--- src/rtl/pipe_pkg.sv ---
`default_nettype none
// +----------------------------------------------------------------------+
// | pipe_pkg : shared state encoding, NOP constant and default widths    |
// | Rev 1.0                                                              |
// +----------------------------------------------------------------------+
package pipe_pkg;

  typedef enum logic [1:0] {
    ST_EMPTY = 2'd0,
    ST_ONE   = 2'd1,
    ST_TWO   = 2'd2
  } state_t;

  localparam logic [31:0] RV_NOP = 32'h00000013;
  localparam int          XLEN   = 64;
  localparam int          ILEN   = 32;

endpackage : pipe_pkg
`default_nettype wire

--- src/rtl/pipe_stage_elastic_if.sv ---
`default_nettype none
// +----------------------------------------------------------------------+
// | pipe_stage_elastic_if : upstream/downstream handshake and flush      |
// | Rev 1.0                                                              |
// +----------------------------------------------------------------------+
interface pipe_stage_elastic_if
  import pipe_pkg::*;
#(
  parameter int PC_W    = XLEN,
  parameter int INSTR_W = ILEN
);
  logic               in_valid;
  logic               in_ready;
  logic [PC_W-1:0]    in_pc;
  logic [INSTR_W-1:0] in_instr;
  logic               out_valid;
  logic               out_ready;
  logic [PC_W-1:0]    out_pc;
  logic [INSTR_W-1:0] out_instr;
  logic               flush;

  // master drives the stage (upstream producer plus downstream ready/flush)
  modport master (
    output in_valid, in_pc, in_instr, out_ready, flush,
    input  in_ready, out_valid, out_pc, out_instr
  );

  modport slave (
    input  in_valid, in_pc, in_instr, out_ready, flush,
    output in_ready, out_valid, out_pc, out_instr
  );
endinterface : pipe_stage_elastic_if
`default_nettype wire

--- src/rtl/pipe_stage_elastic_sat_counter.sv ---
`default_nettype none
// +----------------------------------------------------------------------+
// | sat_counter : saturating up-counter with synchronous active-low clear|
// | Rev 1.0                                                              |
// +----------------------------------------------------------------------+
module sat_counter #(
  parameter int WIDTH = 16
) (
  input  wire logic             clk,
  input  wire logic             i_clr_n,
  input  wire logic             i_inc,
  output logic      [WIDTH-1:0] o_count
);
  localparam logic [WIDTH-1:0] C_MAX = '1;

  logic [WIDTH-1:0] r_count;

  always_ff @(posedge clk) begin
    if (!i_clr_n) begin
      r_count <= '0;
    end else if (i_inc && (r_count != C_MAX)) begin
      r_count <= r_count + WIDTH'(1);
    end
  end

  assign o_count = r_count;
endmodule : sat_counter
`default_nettype wire

--- src/rtl/pipe_stage_elastic.sv ---
`default_nettype none
// +----------------------------------------------------------------------+
// | pipe_stage_elastic : valid/ready pipeline register, 2-entry skid,    |
// | synchronous kill and saturating stall/flush counters.     Rev 1.0    |
// +----------------------------------------------------------------------+
module pipe_stage_elastic
  import pipe_pkg::*;
#(
  parameter int                 PC_W      = XLEN,
  parameter int                 INSTR_W   = ILEN,
  parameter logic [INSTR_W-1:0] NOP_INSTR = INSTR_W'(RV_NOP),
  parameter int                 CNT_W     = 16
) (
  input  wire logic             clk,
  input  wire logic             reset,
  pipe_stage_elastic_if.slave   bus,
  output logic      [CNT_W-1:0] stall_cnt,
  output logic      [CNT_W-1:0] flush_cnt
);
  state_t             r_state;
  state_t             w_state_nxt;
  logic               w_push;
  logic               w_pop;
  logic               w_ld_main_in;
  logic               w_ld_main_skid;
  logic               w_ld_skid;
  logic [PC_W-1:0]    r_main_pc;
  logic [INSTR_W-1:0] r_main_instr;
  logic [PC_W-1:0]    r_skid_pc;
  logic [INSTR_W-1:0] r_skid_instr;
  logic               w_stall_inc;
  logic               w_flush_inc;

  // ready decodes the state register only, so out_ready never reaches in_ready
  assign bus.in_ready  = (r_state != ST_TWO);
  assign bus.out_valid = (r_state != ST_EMPTY);
  assign w_push        = bus.in_valid & bus.in_ready;
  assign w_pop         = bus.out_valid & bus.out_ready;

  always_comb begin
    w_state_nxt    = r_state;
    w_ld_main_in   = 1'b0;
    w_ld_main_skid = 1'b0;
    w_ld_skid      = 1'b0;
    case (r_state)
      ST_EMPTY: begin
        if (w_push) begin
          w_state_nxt  = ST_ONE;
          w_ld_main_in = 1'b1;
        end
      end
      ST_ONE: begin
        if (w_push && w_pop) begin
          w_ld_main_in = 1'b1;
        end else if (w_push) begin
          w_state_nxt = ST_TWO;
          w_ld_skid   = 1'b1;
        end else if (w_pop) begin
          w_state_nxt = ST_EMPTY;
        end
      end
      ST_TWO: begin
        if (w_pop) begin
          w_state_nxt    = ST_ONE;
          w_ld_main_skid = 1'b1;
        end
      end
      default: w_state_nxt = ST_EMPTY;
    endcase
    if (bus.flush) begin
      w_state_nxt    = ST_EMPTY;
      w_ld_main_in   = 1'b0;
      w_ld_main_skid = 1'b0;
      w_ld_skid      = 1'b0;
    end
  end

  always_ff @(posedge clk) begin
    if (!reset) begin
      r_state <= ST_EMPTY;
    end else begin
      r_state <= w_state_nxt;
    end
  end

  // payload registers need no reset: outputs are masked while EMPTY
  always_ff @(posedge clk) begin
    if (w_ld_main_in) begin
      r_main_pc    <= bus.in_pc;
      r_main_instr <= bus.in_instr;
    end else if (w_ld_main_skid) begin
      r_main_pc    <= r_skid_pc;
      r_main_instr <= r_skid_instr;
    end
    if (w_ld_skid) begin
      r_skid_pc    <= bus.in_pc;
      r_skid_instr <= bus.in_instr;
    end
  end

  assign bus.out_pc    = bus.out_valid ? r_main_pc    : '0;
  assign bus.out_instr = bus.out_valid ? r_main_instr : NOP_INSTR;

  assign w_stall_inc = bus.out_valid & ~bus.out_ready;
  assign w_flush_inc = bus.flush & bus.out_valid;

  sat_counter #(.WIDTH(CNT_W)) u_stall_cnt (
    .clk     (clk),
    .i_clr_n (reset),
    .i_inc   (w_stall_inc),
    .o_count (stall_cnt)
  );

  sat_counter #(.WIDTH(CNT_W)) u_flush_cnt (
    .clk     (clk),
    .i_clr_n (reset),
    .i_inc   (w_flush_inc),
    .o_count (flush_cnt)
  );
endmodule : pipe_stage_elastic
`default_nettype wire

--- src/flat_wrapper.sv ---
// flat-port wrapper written by rule: the top's interface ports become plain ports
module pipe_stage_elastic_flat import pipe_pkg::*;
#(
  parameter int                 PC_W      = XLEN,
  parameter int                 INSTR_W   = ILEN,
  parameter logic [INSTR_W-1:0] NOP_INSTR = INSTR_W'(RV_NOP),
  parameter int                 CNT_W     = 16
)
  (clk, reset, stall_cnt, flush_cnt, bus_in_valid, bus_in_pc, bus_in_instr, bus_out_ready, bus_flush, bus_in_ready, bus_out_valid, bus_out_pc, bus_out_instr);
  pipe_stage_elastic_if #(.PC_W(PC_W), .INSTR_W(INSTR_W)) bus_i ();
  input  wire logic clk;
  input  wire logic reset;
  output logic      [CNT_W-1:0] stall_cnt;
  output logic      [CNT_W-1:0] flush_cnt;
  input wire logic [$bits(bus_i.in_valid)-1:0] bus_in_valid;
  input wire logic [$bits(bus_i.in_pc)-1:0] bus_in_pc;
  input wire logic [$bits(bus_i.in_instr)-1:0] bus_in_instr;
  input wire logic [$bits(bus_i.out_ready)-1:0] bus_out_ready;
  input wire logic [$bits(bus_i.flush)-1:0] bus_flush;
  output wire logic [$bits(bus_i.in_ready)-1:0] bus_in_ready;
  output wire logic [$bits(bus_i.out_valid)-1:0] bus_out_valid;
  output wire logic [$bits(bus_i.out_pc)-1:0] bus_out_pc;
  output wire logic [$bits(bus_i.out_instr)-1:0] bus_out_instr;
  assign bus_i.in_valid = bus_in_valid;
  assign bus_i.in_pc = bus_in_pc;
  assign bus_i.in_instr = bus_in_instr;
  assign bus_i.out_ready = bus_out_ready;
  assign bus_i.flush = bus_flush;
  assign bus_in_ready = bus_i.in_ready;
  assign bus_out_valid = bus_i.out_valid;
  assign bus_out_pc = bus_i.out_pc;
  assign bus_out_instr = bus_i.out_instr;
  pipe_stage_elastic #(.PC_W(PC_W), .INSTR_W(INSTR_W), .NOP_INSTR(NOP_INSTR), .CNT_W(CNT_W)) u_core (.clk(clk), .reset(reset), .bus(bus_i), .stall_cnt(stall_cnt), .flush_cnt(flush_cnt));
endmodule
--- config.mk ---
export PLATFORM = asap7
export DESIGN_NAME = pipe_stage_elastic_flat
export DESIGN_NICKNAME = d
export VERILOG_FILES = /design/src/rtl/pipe_pkg.sv /design/src/rtl/pipe_stage_elastic_if.sv /design/src/rtl/pipe_stage_elastic_sat_counter.sv /design/src/rtl/pipe_stage_elastic.sv /design/src/flat_wrapper.sv
export SDC_FILE = /design/constraint.sdc
export NUM_CORES = 1
export LEC_CHECK = 0
export BUFFER_PORTS_ARGS = -buffer_cell BUFx2_ASAP7_75t_R
export CORE_MARGIN = 1.5
export CORE_UTILIZATION = 35
export CORNER = TC
export CTS_BUF_LIST = BUFx4_ASAP7_75t_R BUFx8_ASAP7_75t_R BUFx16f_ASAP7_75t_R
export DETAILED_ROUTE_END_ITERATION = 6
export RECOVER_POWER = 25
export SYNTH_ARGS = -nofsm -noshare
export SYNTH_HDL_FRONTEND = slang
export SYNTH_SLANG_ARGS = --single-unit
--- constraint.sdc ---
# times in ps, capacitances in fF
create_clock -name clk -period 278 [get_ports clk]
set_input_delay 27.8 -clock clk [delete_from_list [all_inputs] [get_ports clk]]
set_output_delay 27.8 -clock clk [all_outputs]
set_load 1 [all_outputs]
Word level (Yosys, flattened, before mapping) --
Index checks and enable logic that the tools add are counted.
Word-level totals: register bits after elaboration 226
Cells by class: add/sub/neg operators 2, eq/ne operators 9, mux-type cells 22, bitwise logic cells 6, reductions and logical operators 8
Operator list (number):
- two-way mux 64 bit | 3
- two-way mux 32 bit | 3
- adder 16 x 1 -> 16 bit, second input constant | 2
- inequality test 16 bit, second input constant | 2
- two-way mux 2 bit | 5
- two-way mux 1 bit | 9
- case mux 2 bit (3 select lines) | 1
- AND 1 bit | 4
- inequality test 2 x 1 -> 1 bit, second input constant | 2
- inequality test 2 bit, second input constant | 2
- AND reduction 4 bit | 1
- nonzero test 2 bit | 2
- logical AND 1 bit | 3
- inequality test 3 x 1 -> 1 bit, second input constant | 1
- equality test 2 x 1 -> 1 bit, second input constant | 1
- equality test 2 bit, second input constant | 1
- zero test 2 bit | 1
- inverter 1 bit | 2
- case mux 1 bit (2 select lines) | 1
- OR reduction 2 bit | 1

Longest topological paths before layout --
Gate-level depths: netlist of run 1.
depth in word-level cells 7, mapped depth 10

Modules after synthesis --
A second synthesis of run 1 with hierarchy kept.
Unflattened totals: cells, all modules 1047, area total of the unflattened synthesis 140.464 um2
By module, submodules not included:
- pipe_stage_elastic | instances 1, cells each 859, area an instance 116.348 um2, sequential area each 56.570 um2
- sat_counter | instances 2, cells each 94, area an instance 12.058 um2, sequential area each 4.666 um2

Least setup slack after synthesis of run 1 --
OpenSTA, ideal clock, no wires.
path type register to register, start reg u_core.r_state[0], end reg u_core.r_main_pc[0], arrival time 272.4 ps, data required time 271.6 ps, slack -0.8 ps, stages on the path, launching flop included 9, path buffers 3, cells stage by stage DFFHQNx1 -> OR2x2 -> AND4x2 -> OR2x2 -> BUFx6f -> BUFx12f -> BUFx12f -> NOR2x1 -> AO221x1
Between the ends: word-level cells in the longest chain between the ends 7, elaborated cells between the ends (all ways) 17, classes of those cells eq/ne (3); mux (8); bitwise (2); reduce/logical (4)
RTL lines:
- from (decl) | RTL line pipe_stage_elastic.sv:20 | state_t r_state;
- from (signal assigned) | RTL line pipe_stage_elastic.sv:82 | r_state <= w_state_nxt;
- inequality test 2 bit or nonzero test 2 bit (tied branches) | RTL line pipe_stage_elastic.sv:35, pipe_stage_elastic.sv:36
- AND 1 bit (on tied branches) | RTL line pipe_stage_elastic.sv:37, pipe_stage_elastic.sv:38
- logical AND 1 bit | RTL line pipe_stage_elastic.sv:53 | if (w_push && w_pop) begin
- two-way mux 1 bit | RTL line pipe_stage_elastic.sv:53
- case mux 1 bit (2 select lines) | RTL line pipe_stage_elastic.sv:45 | case (r_state)
- two-way mux 1 bit | RTL line pipe_stage_elastic.sv:70 | if (bus.flush) begin
- two-way mux 64 bit or nonzero test 2 bit (tied branches)
- to (signal assigned) | RTL line pipe_stage_elastic.sv:89 | r_main_pc <= bus.in_pc;
- to (signal assigned) | RTL line pipe_stage_elastic.sv:92 | r_main_pc <= r_skid_pc;
- to (decl) | RTL line pipe_stage_elastic.sv:27 | logic [PC_W-1:0] r_main_pc;
Several ways; a longest one is shown, not always the timed one. A chain may end at the register's enable or synchronous reset.

Final worst setup path of run 1 --
start reg u_core.r_state[1], end reg u_core.r_skid_instr[10]
Between the ends: word-level cells in the longest chain between the ends 6, elaborated cells between the ends (all ways) 10, classes of those cells eq/ne (2); mux (4); bitwise (2); reduce/logical (2)
RTL lines:
- inequality test 2 bit or nonzero test 2 bit (tied branches) | RTL line pipe_stage_elastic.sv:35, pipe_stage_elastic.sv:36
- AND 1 bit (on tied branches) | RTL line pipe_stage_elastic.sv:37, pipe_stage_elastic.sv:38
- two-way mux 1 bit or logical AND 1 bit (tied branches) | RTL line pipe_stage_elastic.sv:55, pipe_stage_elastic.sv:53
- two-way mux 1 bit | RTL line pipe_stage_elastic.sv:53
- two-way mux 1 bit (*) | RTL line pipe_stage_elastic.sv:45
- two-way mux 1 bit (*) | RTL line pipe_stage_elastic.sv:70
- to (signal assigned) | RTL line pipe_stage_elastic.sv:97 | r_skid_instr <= bus.in_instr;
- to (decl) | RTL line pipe_stage_elastic.sv:30 | logic [INSTR_W-1:0] r_skid_instr;
Every way passes the cells marked *; elsewhere a longest branch is shown, timed or not.

==> results of run 1 <==
## worst register-to-register path: stages, from the launching register on
cell and delay, ps:
DFFHQNx2_ASAP7_75t_R 62, BUFx3_ASAP7_75t_R 24, BUFx6f_ASAP7_75t_R 20, NAND2x2_ASAP7_75t_R 21
NOR3x2_ASAP7_75t_R 24, BUFx24_ASAP7_75t_R 35, NOR2x1_ASAP7_75t_R 111, AO21x1_ASAP7_75t_R 23
## metal layers
layer	GRT usage, %	vias to the layer above	share of wire [%]
M5	2.24	0	4.4
M2	17.1	6241	38
M6	0	0	0
M3	15.2	697	48
M4	2.23	172	9.4
M7	0	-	0
M1	-	4833	-
## power by group
part / internal (mW) / switching, mW
registers: 1.26 / 0.161
clock network: 0.537 / 0.357
logic: 0.405 / 0.246
total: 2.20 / 0.764
## cell type report
cell class | instances | area [um^2]
Timing Repair Buffer | 740 | 64.9
Multi-Input combinational cell | 606 | 66.2
Inverter | 136 | 6.07
Sequential cell | 226 | 65.9
Clock inverter | 4 | 0.292
Clock buffer | 48 | 7.81
Fill cell | 1767 | 177
Tap cell | 146 | 4.26
## path summary, 6_finish.rpt
path	startpoint	to	depth (start not counted)
worst max-delay path	u_core.r_state[1]	u_core.r_skid_instr[10]	7
worst min-delay path	bus_in_instr[17]	u_core.r_main_instr[17]	5
worst max register to register	u_core.r_state[1]	u_core.r_skid_instr[10]	7
worst min register to register	u_core.r_skid_instr[3]	u_core.r_main_instr[3]	2
## cell families (layout without fill, tap and decap cells)
group,count (synthesis),after routing,synth area share [%]
DFF,226,226,47.2
AOI/OAI and AO/OA,242,242,20.1
xor gates and xnor gates,7,7,0.804
buffers and inverters,208,928,9.10
and+or+nand+nor,357,357,22.8
## metrics by stage
| stage | TNS, ps | setup slack (ps) |
|---|---|---|
| after floorplan | -0.130 | -0.130 |
| after global placement | 0 | 2.84 |
| after detailed placement | 0 | 2.86 |
| after CTS | -3809 | -43.8 |
| after global routing | -8272 | -59.8 |
| final | -5826 | -59.4 |
## state kept, by name, summed over array words and instances (netlist names)
signal and cells:
u_core.u_stall_cnt.o_count 16, u_core.u_flush_cnt.o_count 16, u_core.r_main_instr 32, u_core.r_skid_instr 32, u_core.r_skid_pc 64, u_core.r_state 2
u_core.r_main_pc 64
## cell usage in the layout (no fill, tap or decap), drive strengths merged, types with 3 or more instances in the layout
cell / netlist / final
AOI21: 7 / 7
OR5: 3 / 3
NOR2: 286 / 286
AND2: 10 / 10
DFFHQN: 226 / 226
OA211: 9 / 9
NAND2: 11 / 11
XNOR2: 7 / 7
AND3: 11 / 11
AO221: 94 / 94
OR4: 10 / 10
INV: 136 / 140
NOR3: 4 / 4
OR2: 8 / 8
AO21: 104 / 104
BUF: 72 / 788
OAI21: 18 / 18
OR3: 11 / 11
OA21: 6 / 6
## timing repair
action                                  CTS  global route
pin swaps                                 1            12
endpoints found under the setup margin   99           233
setup buffers                             4            19
cloned                                    3            17
hold buffers                            295           107
resized for setup                        77           157
hold endpoints to repair                220           129
==> summary by stage, run 1 <==
STA
Setup repair after global routing could not meet its margin everywhere. Timing would allow up to a little under 3000 MHz. In the post-route analysis, the smallest setup slack over all paths is -59.4 ps. The measured slew at the worst slew-check pin is 263 ps. Across all hold checks on the routed design, the worst slack comes to 5.66 ps. The final-report max-slew violation count is 0. The setup skew after layout is 7.62 ps. Headroom to the max-slew limit came out at between 10% and 20%. The post-route clock period utilization is 121%. The final number of hold-violating endpoints was 0. The minimum clock period is 337 ps. The final count of negative-setup-slack endpoints is 208.

Logic synthesis
Counting flops and latches in the post-synthesis netlist gives between 200 and 250. Synthesis produced between 1000 and 1500 cells. For this run, the leading register cell type out of synthesis is DFFHQNx1_ASAP7_75t_R. The area fraction of the dominant cell type after synthesis is 47.2%.

The post-synth net total is about 1100. The most used standard cell by instance count after synthesis is NOR2x1_ASAP7_75t_R. Ranked by instance count, the synthesized netlist is headed by NOR2x1_ASAP7_75t_R, DFFHQNx1_ASAP7_75t_R, INVx1_ASAP7_75t_R. The average instance area after synthesis is around 0.13 um^2.

Of the synthesized area, sequential elements account for 47.2%. The warning count from the yosys run is 1. In the synthesized netlist the async set-or-reset flop fraction comes to 0%. The top cell type by total area after synthesis is DFFHQNx1_ASAP7_75t_R.

The count of different cell masters after synthesis is 30. The post-synth design cell area is 140 um^2. By area the synthesized netlist is led by DFFHQNx1_ASAP7_75t_R, NOR2x1_ASAP7_75t_R, AO221x1_ASAP7_75t_R, AO21x1_ASAP7_75t_R, INVx1_ASAP7_75t_R.

Route
The pre-antenna-repair detailed-routing pass consisted of 4 iterations. In the final routing, the length of wire on M2 measures around 1500 um. The post-detailed-route count of antenna-violating nets is 0. Wire segments on M4 add up to 358 um in the final route. Dividing the detail-routed wire length by the instance count gives 2.01 um. For this run, design rule violations remaining after detail routing come to 0. After the first detailed-routing iteration, the DRC count stood at 375. The routed wire length is 3830 um. After detailed routing, the number of vias per cell comes to 6.27.

The total via count in the routed design is 11900. Wire segments on M3 add up to between 1500 and 2000 um in the final route.

Clocking
TritonCTS built the clock tree. The insertion delay of the later-clocked pin in the worst-skew pair is 101 ps. Clock-pin slew was measured on the worst setup and hold paths at 16 ps.

The maximum number of buffers from clock root to sink is 3. The TritonCTS buffer count is 28. The count of clock tree sinks is 226.

The root cell of the clock tree is BUFx4_ASAP7_75t_R. In this run the number of H-tree levels came out at 1.

Floorplanning
The floorplan step defined a core boundary enclosing about 400 um^2. Once the floorplan was initialized, standard cells occupied 35.6% of the core. Measured along the x axis, the die boundary spans 23.0 um.

The floorplan step set the die height to 23.0 um. The number of ports placed on the die boundary is 231. The total number of placement rows is 73. The floorplan step defined a die boundary enclosing 528 um^2.

Global route
Summed over all layers, the global routing overflow is 0. The global-route usage over all layers is 7.56%. The via count of the first global-routing pass was 11000. The wire length of the first global-routing pass is ~5400 um. Entering global routing, the biggest net connects 99 pins.

Placed design
The instance area at placement is 162 um^2. Once placement completed, the tool counted placed cells totaling 1411. After legalization and detailed placement, the total HPWL measured 2200 um.

The global placement routability congestion is approximately 0.53. The quantity of I/O buffers inserted on ports is 230.

Layout
The final-stage net count is 1839. The finished layout holds 1906 standard cells, fillers aside. The number of antenna diodes in the final layout is 0. Once layout is complete, the utilization of the core stands at 54.8%. The share of cells above drive strength 1 is a little over half. The finished cells cover 215 um^2. From synthesis to final layout, the design area changed by 54.2%.

Setup path
The number of buffers and inverters on the critical path is 3. STA classifies the critical path startpoint as a register. The cell family contributing the most delay on the critical path is buffers and inverters. The highest cell delay on the worst timing path is 62 ps. The critical path goes through BUFx3 -> BUFx6f -> NAND2x2 -> NOR3x2 -> BUFx24 -> NOR2x1 -> AO21x1. The critical path is of the reg -> reg type.

STA puts the critical path data required time at 361 ps. For this design, the slowest cell found on the critical path is DFFHQNx2_ASAP7_75t_R. Setup slack on the worst reg-to-reg path comes out at -59 ps. The sort of element at the end of the critical path is a register. Of all nets on the critical path, the largest fanout is 82. Data arrives at the worst endpoint at 421 ps.

Flow run
Max-cap violations in this run came to 0.

Status
The flow ran to the end, but the final reports show violations. The checks that failed: setup timing.

Power and ir drop
The areal power density over the cells is 13800 nW/um^2. The static leakage power is between 200 and 250 nW. The post-route total power is roughly 3.0 mW. The worst supply voltage drop on vdd is 4.85 mV.

Hold path
The path class of the tightest hold or removal check is in -> reg.
Note: power is estimated with default switching activity, not from simulation.
==> run 2, diff against run 1 <==
--- a/config.mk
+++ b/config.mk
@@ -5,12 +5,12 @@
 export SDC_FILE = /design/constraint.sdc
 export NUM_CORES = 1
 export LEC_CHECK = 0
-export BUFFER_PORTS_ARGS = -buffer_cell BUFx2_ASAP7_75t_R
 export CORE_MARGIN = 1.5
 export CORE_UTILIZATION = 35
 export CORNER = TC
 export CTS_BUF_LIST = BUFx4_ASAP7_75t_R BUFx8_ASAP7_75t_R BUFx16f_ASAP7_75t_R
 export DETAILED_ROUTE_END_ITERATION = 6
+export DONT_BUFFER_PORTS = 1
 export RECOVER_POWER = 25
 export SYNTH_ARGS = -nofsm -noshare
 export SYNTH_HDL_FRONTEND = slang
==> summary by stage, run 2 (same netlist as run 1, synthesis figures left out) <==
STA
The post-layout worst setup margin is -49.4 ps. The aggregate negative setup slack is -5411 ps. For the pin with the worst max-slew slack, the measured transition is 236 ps. The highest clock rate is 3050 MHz. The post-route clock period utilization is 118%. The final-report max-slew violation count is 0.

Subtracting the final worst setup slack from the clock period gives around 330 ps. In this run the tightest slew margin relative to its limit is around a quarter. Setup violations remaining at the end of the flow were counted as 186. The setup skew after layout is 8.54 ps.

Setup repair after global routing could not meet its margin everywhere. The final number of hold-violating endpoints is 0.

Clocking
In this run, CTS created clock tree buffers numbering 28. For the worst-skew pair, the clock arrives at the later sink with an insertion delay of between 100 and 150 ps. Clock-pin slew was measured on the worst setup and hold paths at 17 ps. The number of H-tree branching levels is 1.

The clock tree from TritonCTS is built. The root cell of the clock tree is BUFx4_ASAP7_75t_R. The count of clock tree sinks is ~230. Counting along the longest clock path gives a buffer depth of 3.

Setup path
STA classifies the critical path endpoint as a register. Setup slack on the worst reg-to-reg path comes out at -49 ps. Of all nets on the critical path, the largest fanout is 97.

The critical path data required time is about 360 ps. The launch instance of the worst register-to-register path is u_core.r_state[1]. The logic depth of the worst register-to-register path is 4. The critical path startpoint category is a register. The endpoint of the worst-slack reg-to-reg timing path is u_core.r_main_pc[33]. Data arrives at the worst endpoint at 411 ps. By startpoint and endpoint, the worst setup path is classified as reg -> reg.

Route
After detailed routing, the number of vias per cell comes to about 6.7. After detailed routing, the average wire length per cell comes to 2.31 um. For this run, design rule violations remaining after detail routing come to 0. The first TritonRoute pass finished after 4 iterations. In this run the remaining antenna-violating nets after routing total 0.

In this run, the number of DRC markers left after iteration 0 of detailed routing was 360. The routed wire length is approximately 4000 um. The routed layout has about 12000 vias.

Global route
The via count of the first global-routing pass was 9683. The total global routing overflow is 0. The maximum number of pins on one net before global-route repair is approximately 100. The global-route usage over all layers is 7.46%.

The wire length of the first global-routing pass is ~5200 um.

Placed design
Routability-driven placement finished with a final weighted congestion of 0.547. The number of placed instances, taps included is approximately 1200. The placed instances occupy a cell area of 143 um^2.

The post-placement setup slack is roughly 5.9 ps. Detailed placement ended at an HPWL of 2100 um. The quantity of I/O buffers inserted on ports is 0.

Flow run
The tool flagged a number of max-cap violations equal to 0.

Floorplanning
In this run the count of I/O pins placed on the die edge is 231. The floorplan die area is roughly 530 um^2. The initial core utilization is a little over a third. The placeable core region is 393 um^2. The height of the die is 23.0 um. The floorplan has 73 rows. The die extent in x is 23.0 um.

Layout
The multi-input gate area in the final layout is 66.6 um^2. The area growth from synthesis to layout is 46.1%. The post-route netlist has 48.5% of its cells at a drive strength greater than 1.

The final cell count without fillers is between 1500 and 2000. The top cell types in the final layout, fill and taps aside, are BUFx2_ASAP7_75t_R, DFFHQNx1_ASAP7_75t_R, NOR2x1_ASAP7_75t_R, INVx1_ASAP7_75t_R, AO21x1_ASAP7_75t_R. The total non-filler cell area in the finished layout is 204 um^2. The final layout contains 1704 nets.

The number of filler instances in the final layout is 1591. Leaving out fill and tap cells, the most frequent cell in the layout is BUFx2_ASAP7_75t_R. The total area of sequential cells is 65.9 um^2. The number of antenna repair diodes is 0. The largest registers in the layout are u_core.r_main_pc: 64 flops, u_core.r_skid_pc: 64 flops.

Status
The flow ran to the end, but the final reports show violations. The checks that failed: setup timing.

Power and ir drop
The static leakage power is 186 nW. The areal power density over the cells is 14100 nW/um^2. The worst supply voltage drop on vdd is ~4.5 mV.

The design draws 2.88 mW.

Hold path
The hold path endpoint is u_core.u_stall_cnt.o_count[6]. In this run the most critical hold path is launched from reset. The worst hold path belongs to the class in -> reg.

The depth of the worst hold-timing path is 4.
==> run 2: cell count changes in the layout (fill, tap and decap cells not counted), moves of 3 or more <==
cell | before | now
BUFx3_ASAP7_75t_R | 113 | 37
BUFx2_ASAP7_75t_R | 571 | 509
BUFx8_ASAP7_75t_R | 41 | 34
BUFx4_ASAP7_75t_R | 8 | 13
BUFx10_ASAP7_75t_R | 0 | 4
BUFx4f_ASAP7_75t_R | 3 | 0
INVx2_ASAP7_75t_R | 3 | 6
NOR2x1_ASAP7_75t_R | 207 | 210
NOR2x2_ASAP7_75t_R | 79 | 76
==> run 2: layout make-up <==
type                       instances  area share (%)
timing repair buffer             604            26.4
sequential                       226            32.3
clock inverter                     4           0.114
multi-input combinational        607            32.6
clock buffer                      46            3.48
tap                              146            2.09
inverter                         136            2.96
==> run 2: worst max-delay path by stage <==
stage                                               from                        endpoint  slack (ps)  cells past startpoint
after floorplan           u_core.u_stall_cnt.o_count[11]   u_core.u_stall_cnt.o_count[3]        -0.1                      5
after global placement     u_core.u_stall_cnt.o_count[3]  u_core.u_stall_cnt.o_count[15]           7                      5
after detailed placement   u_core.u_stall_cnt.o_count[3]  u_core.u_stall_cnt.o_count[15]           6                      5
after CTS                              u_core.r_state[0]               bus_out_instr[16]         -41                      5
after global routing                   u_core.r_state[0]               bus_out_instr[19]         -57                      5
final                                  u_core.r_state[1]            u_core.r_main_pc[33]         -49                      4
==> run 2: stage by stage <==
stage / hold WS (ps) / util (%)
after global placement: 31.2 / 36.3
after CTS: -54.7 / 44.6
after floorplan: 35.1 / -
final: 6.32 / 52.0
after global routing: 0.669 / 52.0
after detailed placement: 31.7 / 36.3
==> run 2: worst max-delay path, stage by stage, from the launching register on <==
cell	delay (ps)
DFFHQNx2_ASAP7_75t_R	61
BUFx3_ASAP7_75t_R	29
AND4x2_ASAP7_75t_R	46
BUFx10_ASAP7_75t_R	38
AO221x1_ASAP7_75t_R	62
==> run 2: what timing repair did <==
action,4_1_cts,5_1_grt
pin swaps,2,17
setup buffers,7,20
endpoints found under the setup margin,97,232
resized for setup,99,98
hold endpoints to repair,226,192
hold buffers,247,258
gates cloned,10,17
==> run 2: power by group <==
| group | internal, mW | switching (mW) |
|---|---|---|
| sequential | 1.26 | 0.163 |
| combinational | 0.376 | 0.250 |
| clock | 0.483 | 0.350 |
| total | 2.12 | 0.763 |
==> run 2: routing by layer <==
layer  up-vias  GRT usage (%)  wire length, um  share of wire (%)
M3         802           14.3             1960                 48
M5           0           2.02              195                4.8
M2        6276           17.2             1470                 36
M4         176           3.10              461                 11
M7           -              0                0                  0
M1        4563              -                -                  -
M6           0              0                0                  0
==> run 3, diff against run 2 <==
--- a/config.mk
+++ b/config.mk
@@ -5,6 +5,7 @@
 export SDC_FILE = /design/constraint.sdc
 export NUM_CORES = 1
 export LEC_CHECK = 0
+export CAP_MARGIN = 10
 export CORE_MARGIN = 1.5
 export CORE_UTILIZATION = 35
 export CORNER = TC
@@ -12,6 +13,8 @@
 export DETAILED_ROUTE_END_ITERATION = 6
 export DONT_BUFFER_PORTS = 1
 export RECOVER_POWER = 25
+export REMOVE_ABC_BUFFERS = 1
+export SKIP_CTS_REPAIR_TIMING = 1
 export SYNTH_ARGS = -nofsm -noshare
 export SYNTH_HDL_FRONTEND = slang
 export SYNTH_SLANG_ARGS = --single-unit
==> summary by stage, run 3 (same netlist as run 1, synthesis figures left out) <==
Power and ir drop
The static leakage power is 163 nW. The worst supply voltage drop on vdd is 4.34 mV. Cell internal power was estimated by the tool at 2.08 mW.

Of the total power, registers draw 50.7%. The share of power burned in the clock network is 29.7%. The post-route total power is 2.82 mW. In this run the power spent charging and discharging nets is 0.737 mW. The net switching fraction of the power is 26.1%. The areal power density over the cells is 15300 nW/um^2. Per report_power, the combinational group accounts for 19.6% of the total.

Placed design
The post-DP HPWL is around 2200 um. The congestion estimate from routability-driven global placement came to 0.568. The quantity of I/O buffers inserted on ports is 0.

After detailed placement, the total cell area comes to between 100 and 150 um^2.

Layout
The final-stage net count is 1446. The commonest non-fill, non-tap cell in the layout is BUFx2_ASAP7_75t_R. The share of cells above drive strength 1 is between 40% and 50%. The largest registers in the layout are u_core.r_main_pc: 64 flops, u_core.r_skid_pc: 64 flops. The area growth from synthesis to layout is 32.1%. Cells fill 47.0% of the core in the end. The total non-filler cell area in the finished layout is around 180 um^2.

The number of antenna repair diodes is 0. In the layout the commonest cells are BUFx2_ASAP7_75t_R, DFFHQNx1_ASAP7_75t_R, NOR2x1_ASAP7_75t_R, INVx1_ASAP7_75t_R, NOR2x2_ASAP7_75t_R.

Route
The detailed-route DRC error count is 0. The first-pass iteration count of the detailed router is 4. The count of nets left with antenna violations once routing finished came out at 0. The routed layout has about 10000 vias.

The routed length per placed instance is ~2.3 um. The detailed router's first-iteration violation count is 406. The detailed-route vias per instance is 6.85.

The routed wire length is 3440 um.

Setup path
The critical path data required time is between 200 and 300 ps. The slowest cell on the critical path is DFFHQNx2_ASAP7_75t_R. The family with the most delay on the worst path is flip-flops. The maximum fanout encountered on the critical timing path is 6. Traced cell by cell, the critical path runs through AND2x6 -> BUFx6f -> BUFx6f -> BUFx16f -> NOR2x2. The highest cell delay on the worst timing path is 69 ps.

The most critical setup path has its startpoint at u_core.r_state[1]. STA classifies the critical path endpoint as an output pin. The launch instance of the worst register-to-register path is u_core.r_state[1]. The data arrival time of the worst path is between 200 and 300 ps. The critical path startpoint category is a register. Together, buffers and inverters on the worst path number 3. The cell occurring most often along the worst timing path is BUFx6f_ASAP7_75t_R.

The critical path is of the reg -> out type.

STA
The highest clock rate is approximately 3200 MHz. The worst path in the final design needs a cycle of 312 ps, including I/O delays and setup. The post-layout worst setup margin is -34.2 ps. Across the routed clock network, the largest skew measured is 7.29 ps. The final number of hold-violating endpoints is 192. The final-report max-slew violation count is 0. The relative slew slack is a little over half. The tightest hold path in the finished design has a slack of -49.8 ps. Setup repair after global routing could not meet its margin everywhere. At the pin with the least slew margin, the transition time is 150 ps. Setup violations remaining at the end of the flow were counted as 190.

The post-route clock period utilization is 112%.

Clocking
The clock passes through at most 3 buffers. The insertion delay of the later-clocked pin in the worst-skew pair is 100 ps. The clock tree from TritonCTS is built. The number of H-tree branching levels is 1. The tree built by TritonCTS fans out to 226 sinks. TritonCTS created 28 clock buffers. In this run the clock root is driven by a BUFx4_ASAP7_75t_R. The clock-pin slew reported for the worst setup and hold paths after clock tree synthesis is 16 ps.

Floorplanning
The height of the die is 23.0 um. The initial core utilization is 35.6%. The die extent in x is 23.0 um. The die covers 528 um^2. The total number of placement rows is 73. The number of ports placed on the die boundary is around 230. The core region is 393 um^2.

Global route
Entering global routing, the biggest net connects 99 pins. Across every metal layer, demand over resource in global routing totals 6.79%. The via count of the first global-routing pass is 8238. The wire length of the first global-routing pass is 4630 um. The total global routing overflow is 0.

Hold path
The startpoint of the tightest hold check path is bus_in_instr[9]. The class of the most critical hold timing path is in -> reg.

Status
The final reports fail on hold timing, setup timing. The run finished, with violations left.

Flow run
The max-cap check violation count is 0.
==> run 3: changes by cell type in the layout (fill, tap and decap cells not counted), moves of 2 or more <==
cell,change
AND2x2_ASAP7_75t_R,+2
AND2x4_ASAP7_75t_R,-2
BUFx12f_ASAP7_75t_R,-5
BUFx16f_ASAP7_75t_R,-3
BUFx2_ASAP7_75t_R,-256
BUFx3_ASAP7_75t_R,+7
INVx2_ASAP7_75t_R,-2
NAND2x1_ASAP7_75t_R,+4
NAND2x2_ASAP7_75t_R,-4
NOR2x1_ASAP7_75t_R,-29
NOR2x2_ASAP7_75t_R,+29
OR2x6_ASAP7_75t_R,-2
==> run 3: layer usage <==
layer	vias up	global-route usage (%)	wire, um
M1	4045	-	-
M2	5515	14.2	1330
M3	634	11.5	1520
M4	152	5.48	446
M5	0	2.67	144
M6	0	0	0
M7	-	0	0
==> run 3: cell type report <==
class                   instances  area (um^2)
clock buffers                  46         7.25
clock inverters                 3        0.190
fillers                      1752          208
inverters                     136         5.98
multi-input cells             606         67.3
flip-flops and latches        226         65.9
well taps                     146         4.26
repair buffers                347         33.6
==> run 3: power by group through the flow <==
stage	Combinational [mW]	Sequential, mW	Clock [mW]
2_1_floorplan	0.376	1.42	0
3_3_place_gp	0.404	1.43	0
3_5_place_dp	0.408	1.43	0
4_1_cts	0.411	1.40	0.850
5_1_grt	0.584	1.44	0.886
6_report	0.554	1.43	0.837
==> run 3: per-stage QoR <==
stage / worst slack, ps / std cells / TNS (ps)
after global placement: 12.1 / 1175 / 0
final: -34.2 / 1510 / -3571
after global routing: -52.1 / 1510 / -5966
after floorplan: -568 / 968 / -102604
after detailed placement: 8.92 / 1175 / 0
after CTS: -91.8 / 1224 / -5887
==> run 3: final timing paths <==
path	endpoint	slack, ps	depth (start not counted)
max	bus_out_pc[7]	-34	5
min	u_core.r_skid_instr[9]	-50	2
max reg2reg	u_core.r_main_pc[55]	-22	9
min reg2reg	u_core.u_flush_cnt.o_count[15]	57	1
==> run 3: worst register-to-register path, stage delays in order (launching register included) <==
cell	delay (ps)
DFFHQNx2_ASAP7_75t_R	69
BUFx3_ASAP7_75t_R	28
INVx2_ASAP7_75t_R	9
AND4x1_ASAP7_75t_R	37
OR2x2_ASAP7_75t_R	35
BUFx12f_ASAP7_75t_R	25
BUFx12f_ASAP7_75t_R	23
BUFx12f_ASAP7_75t_R	21
NOR2x1_ASAP7_75t_R	11
AO221x1_ASAP7_75t_R	33
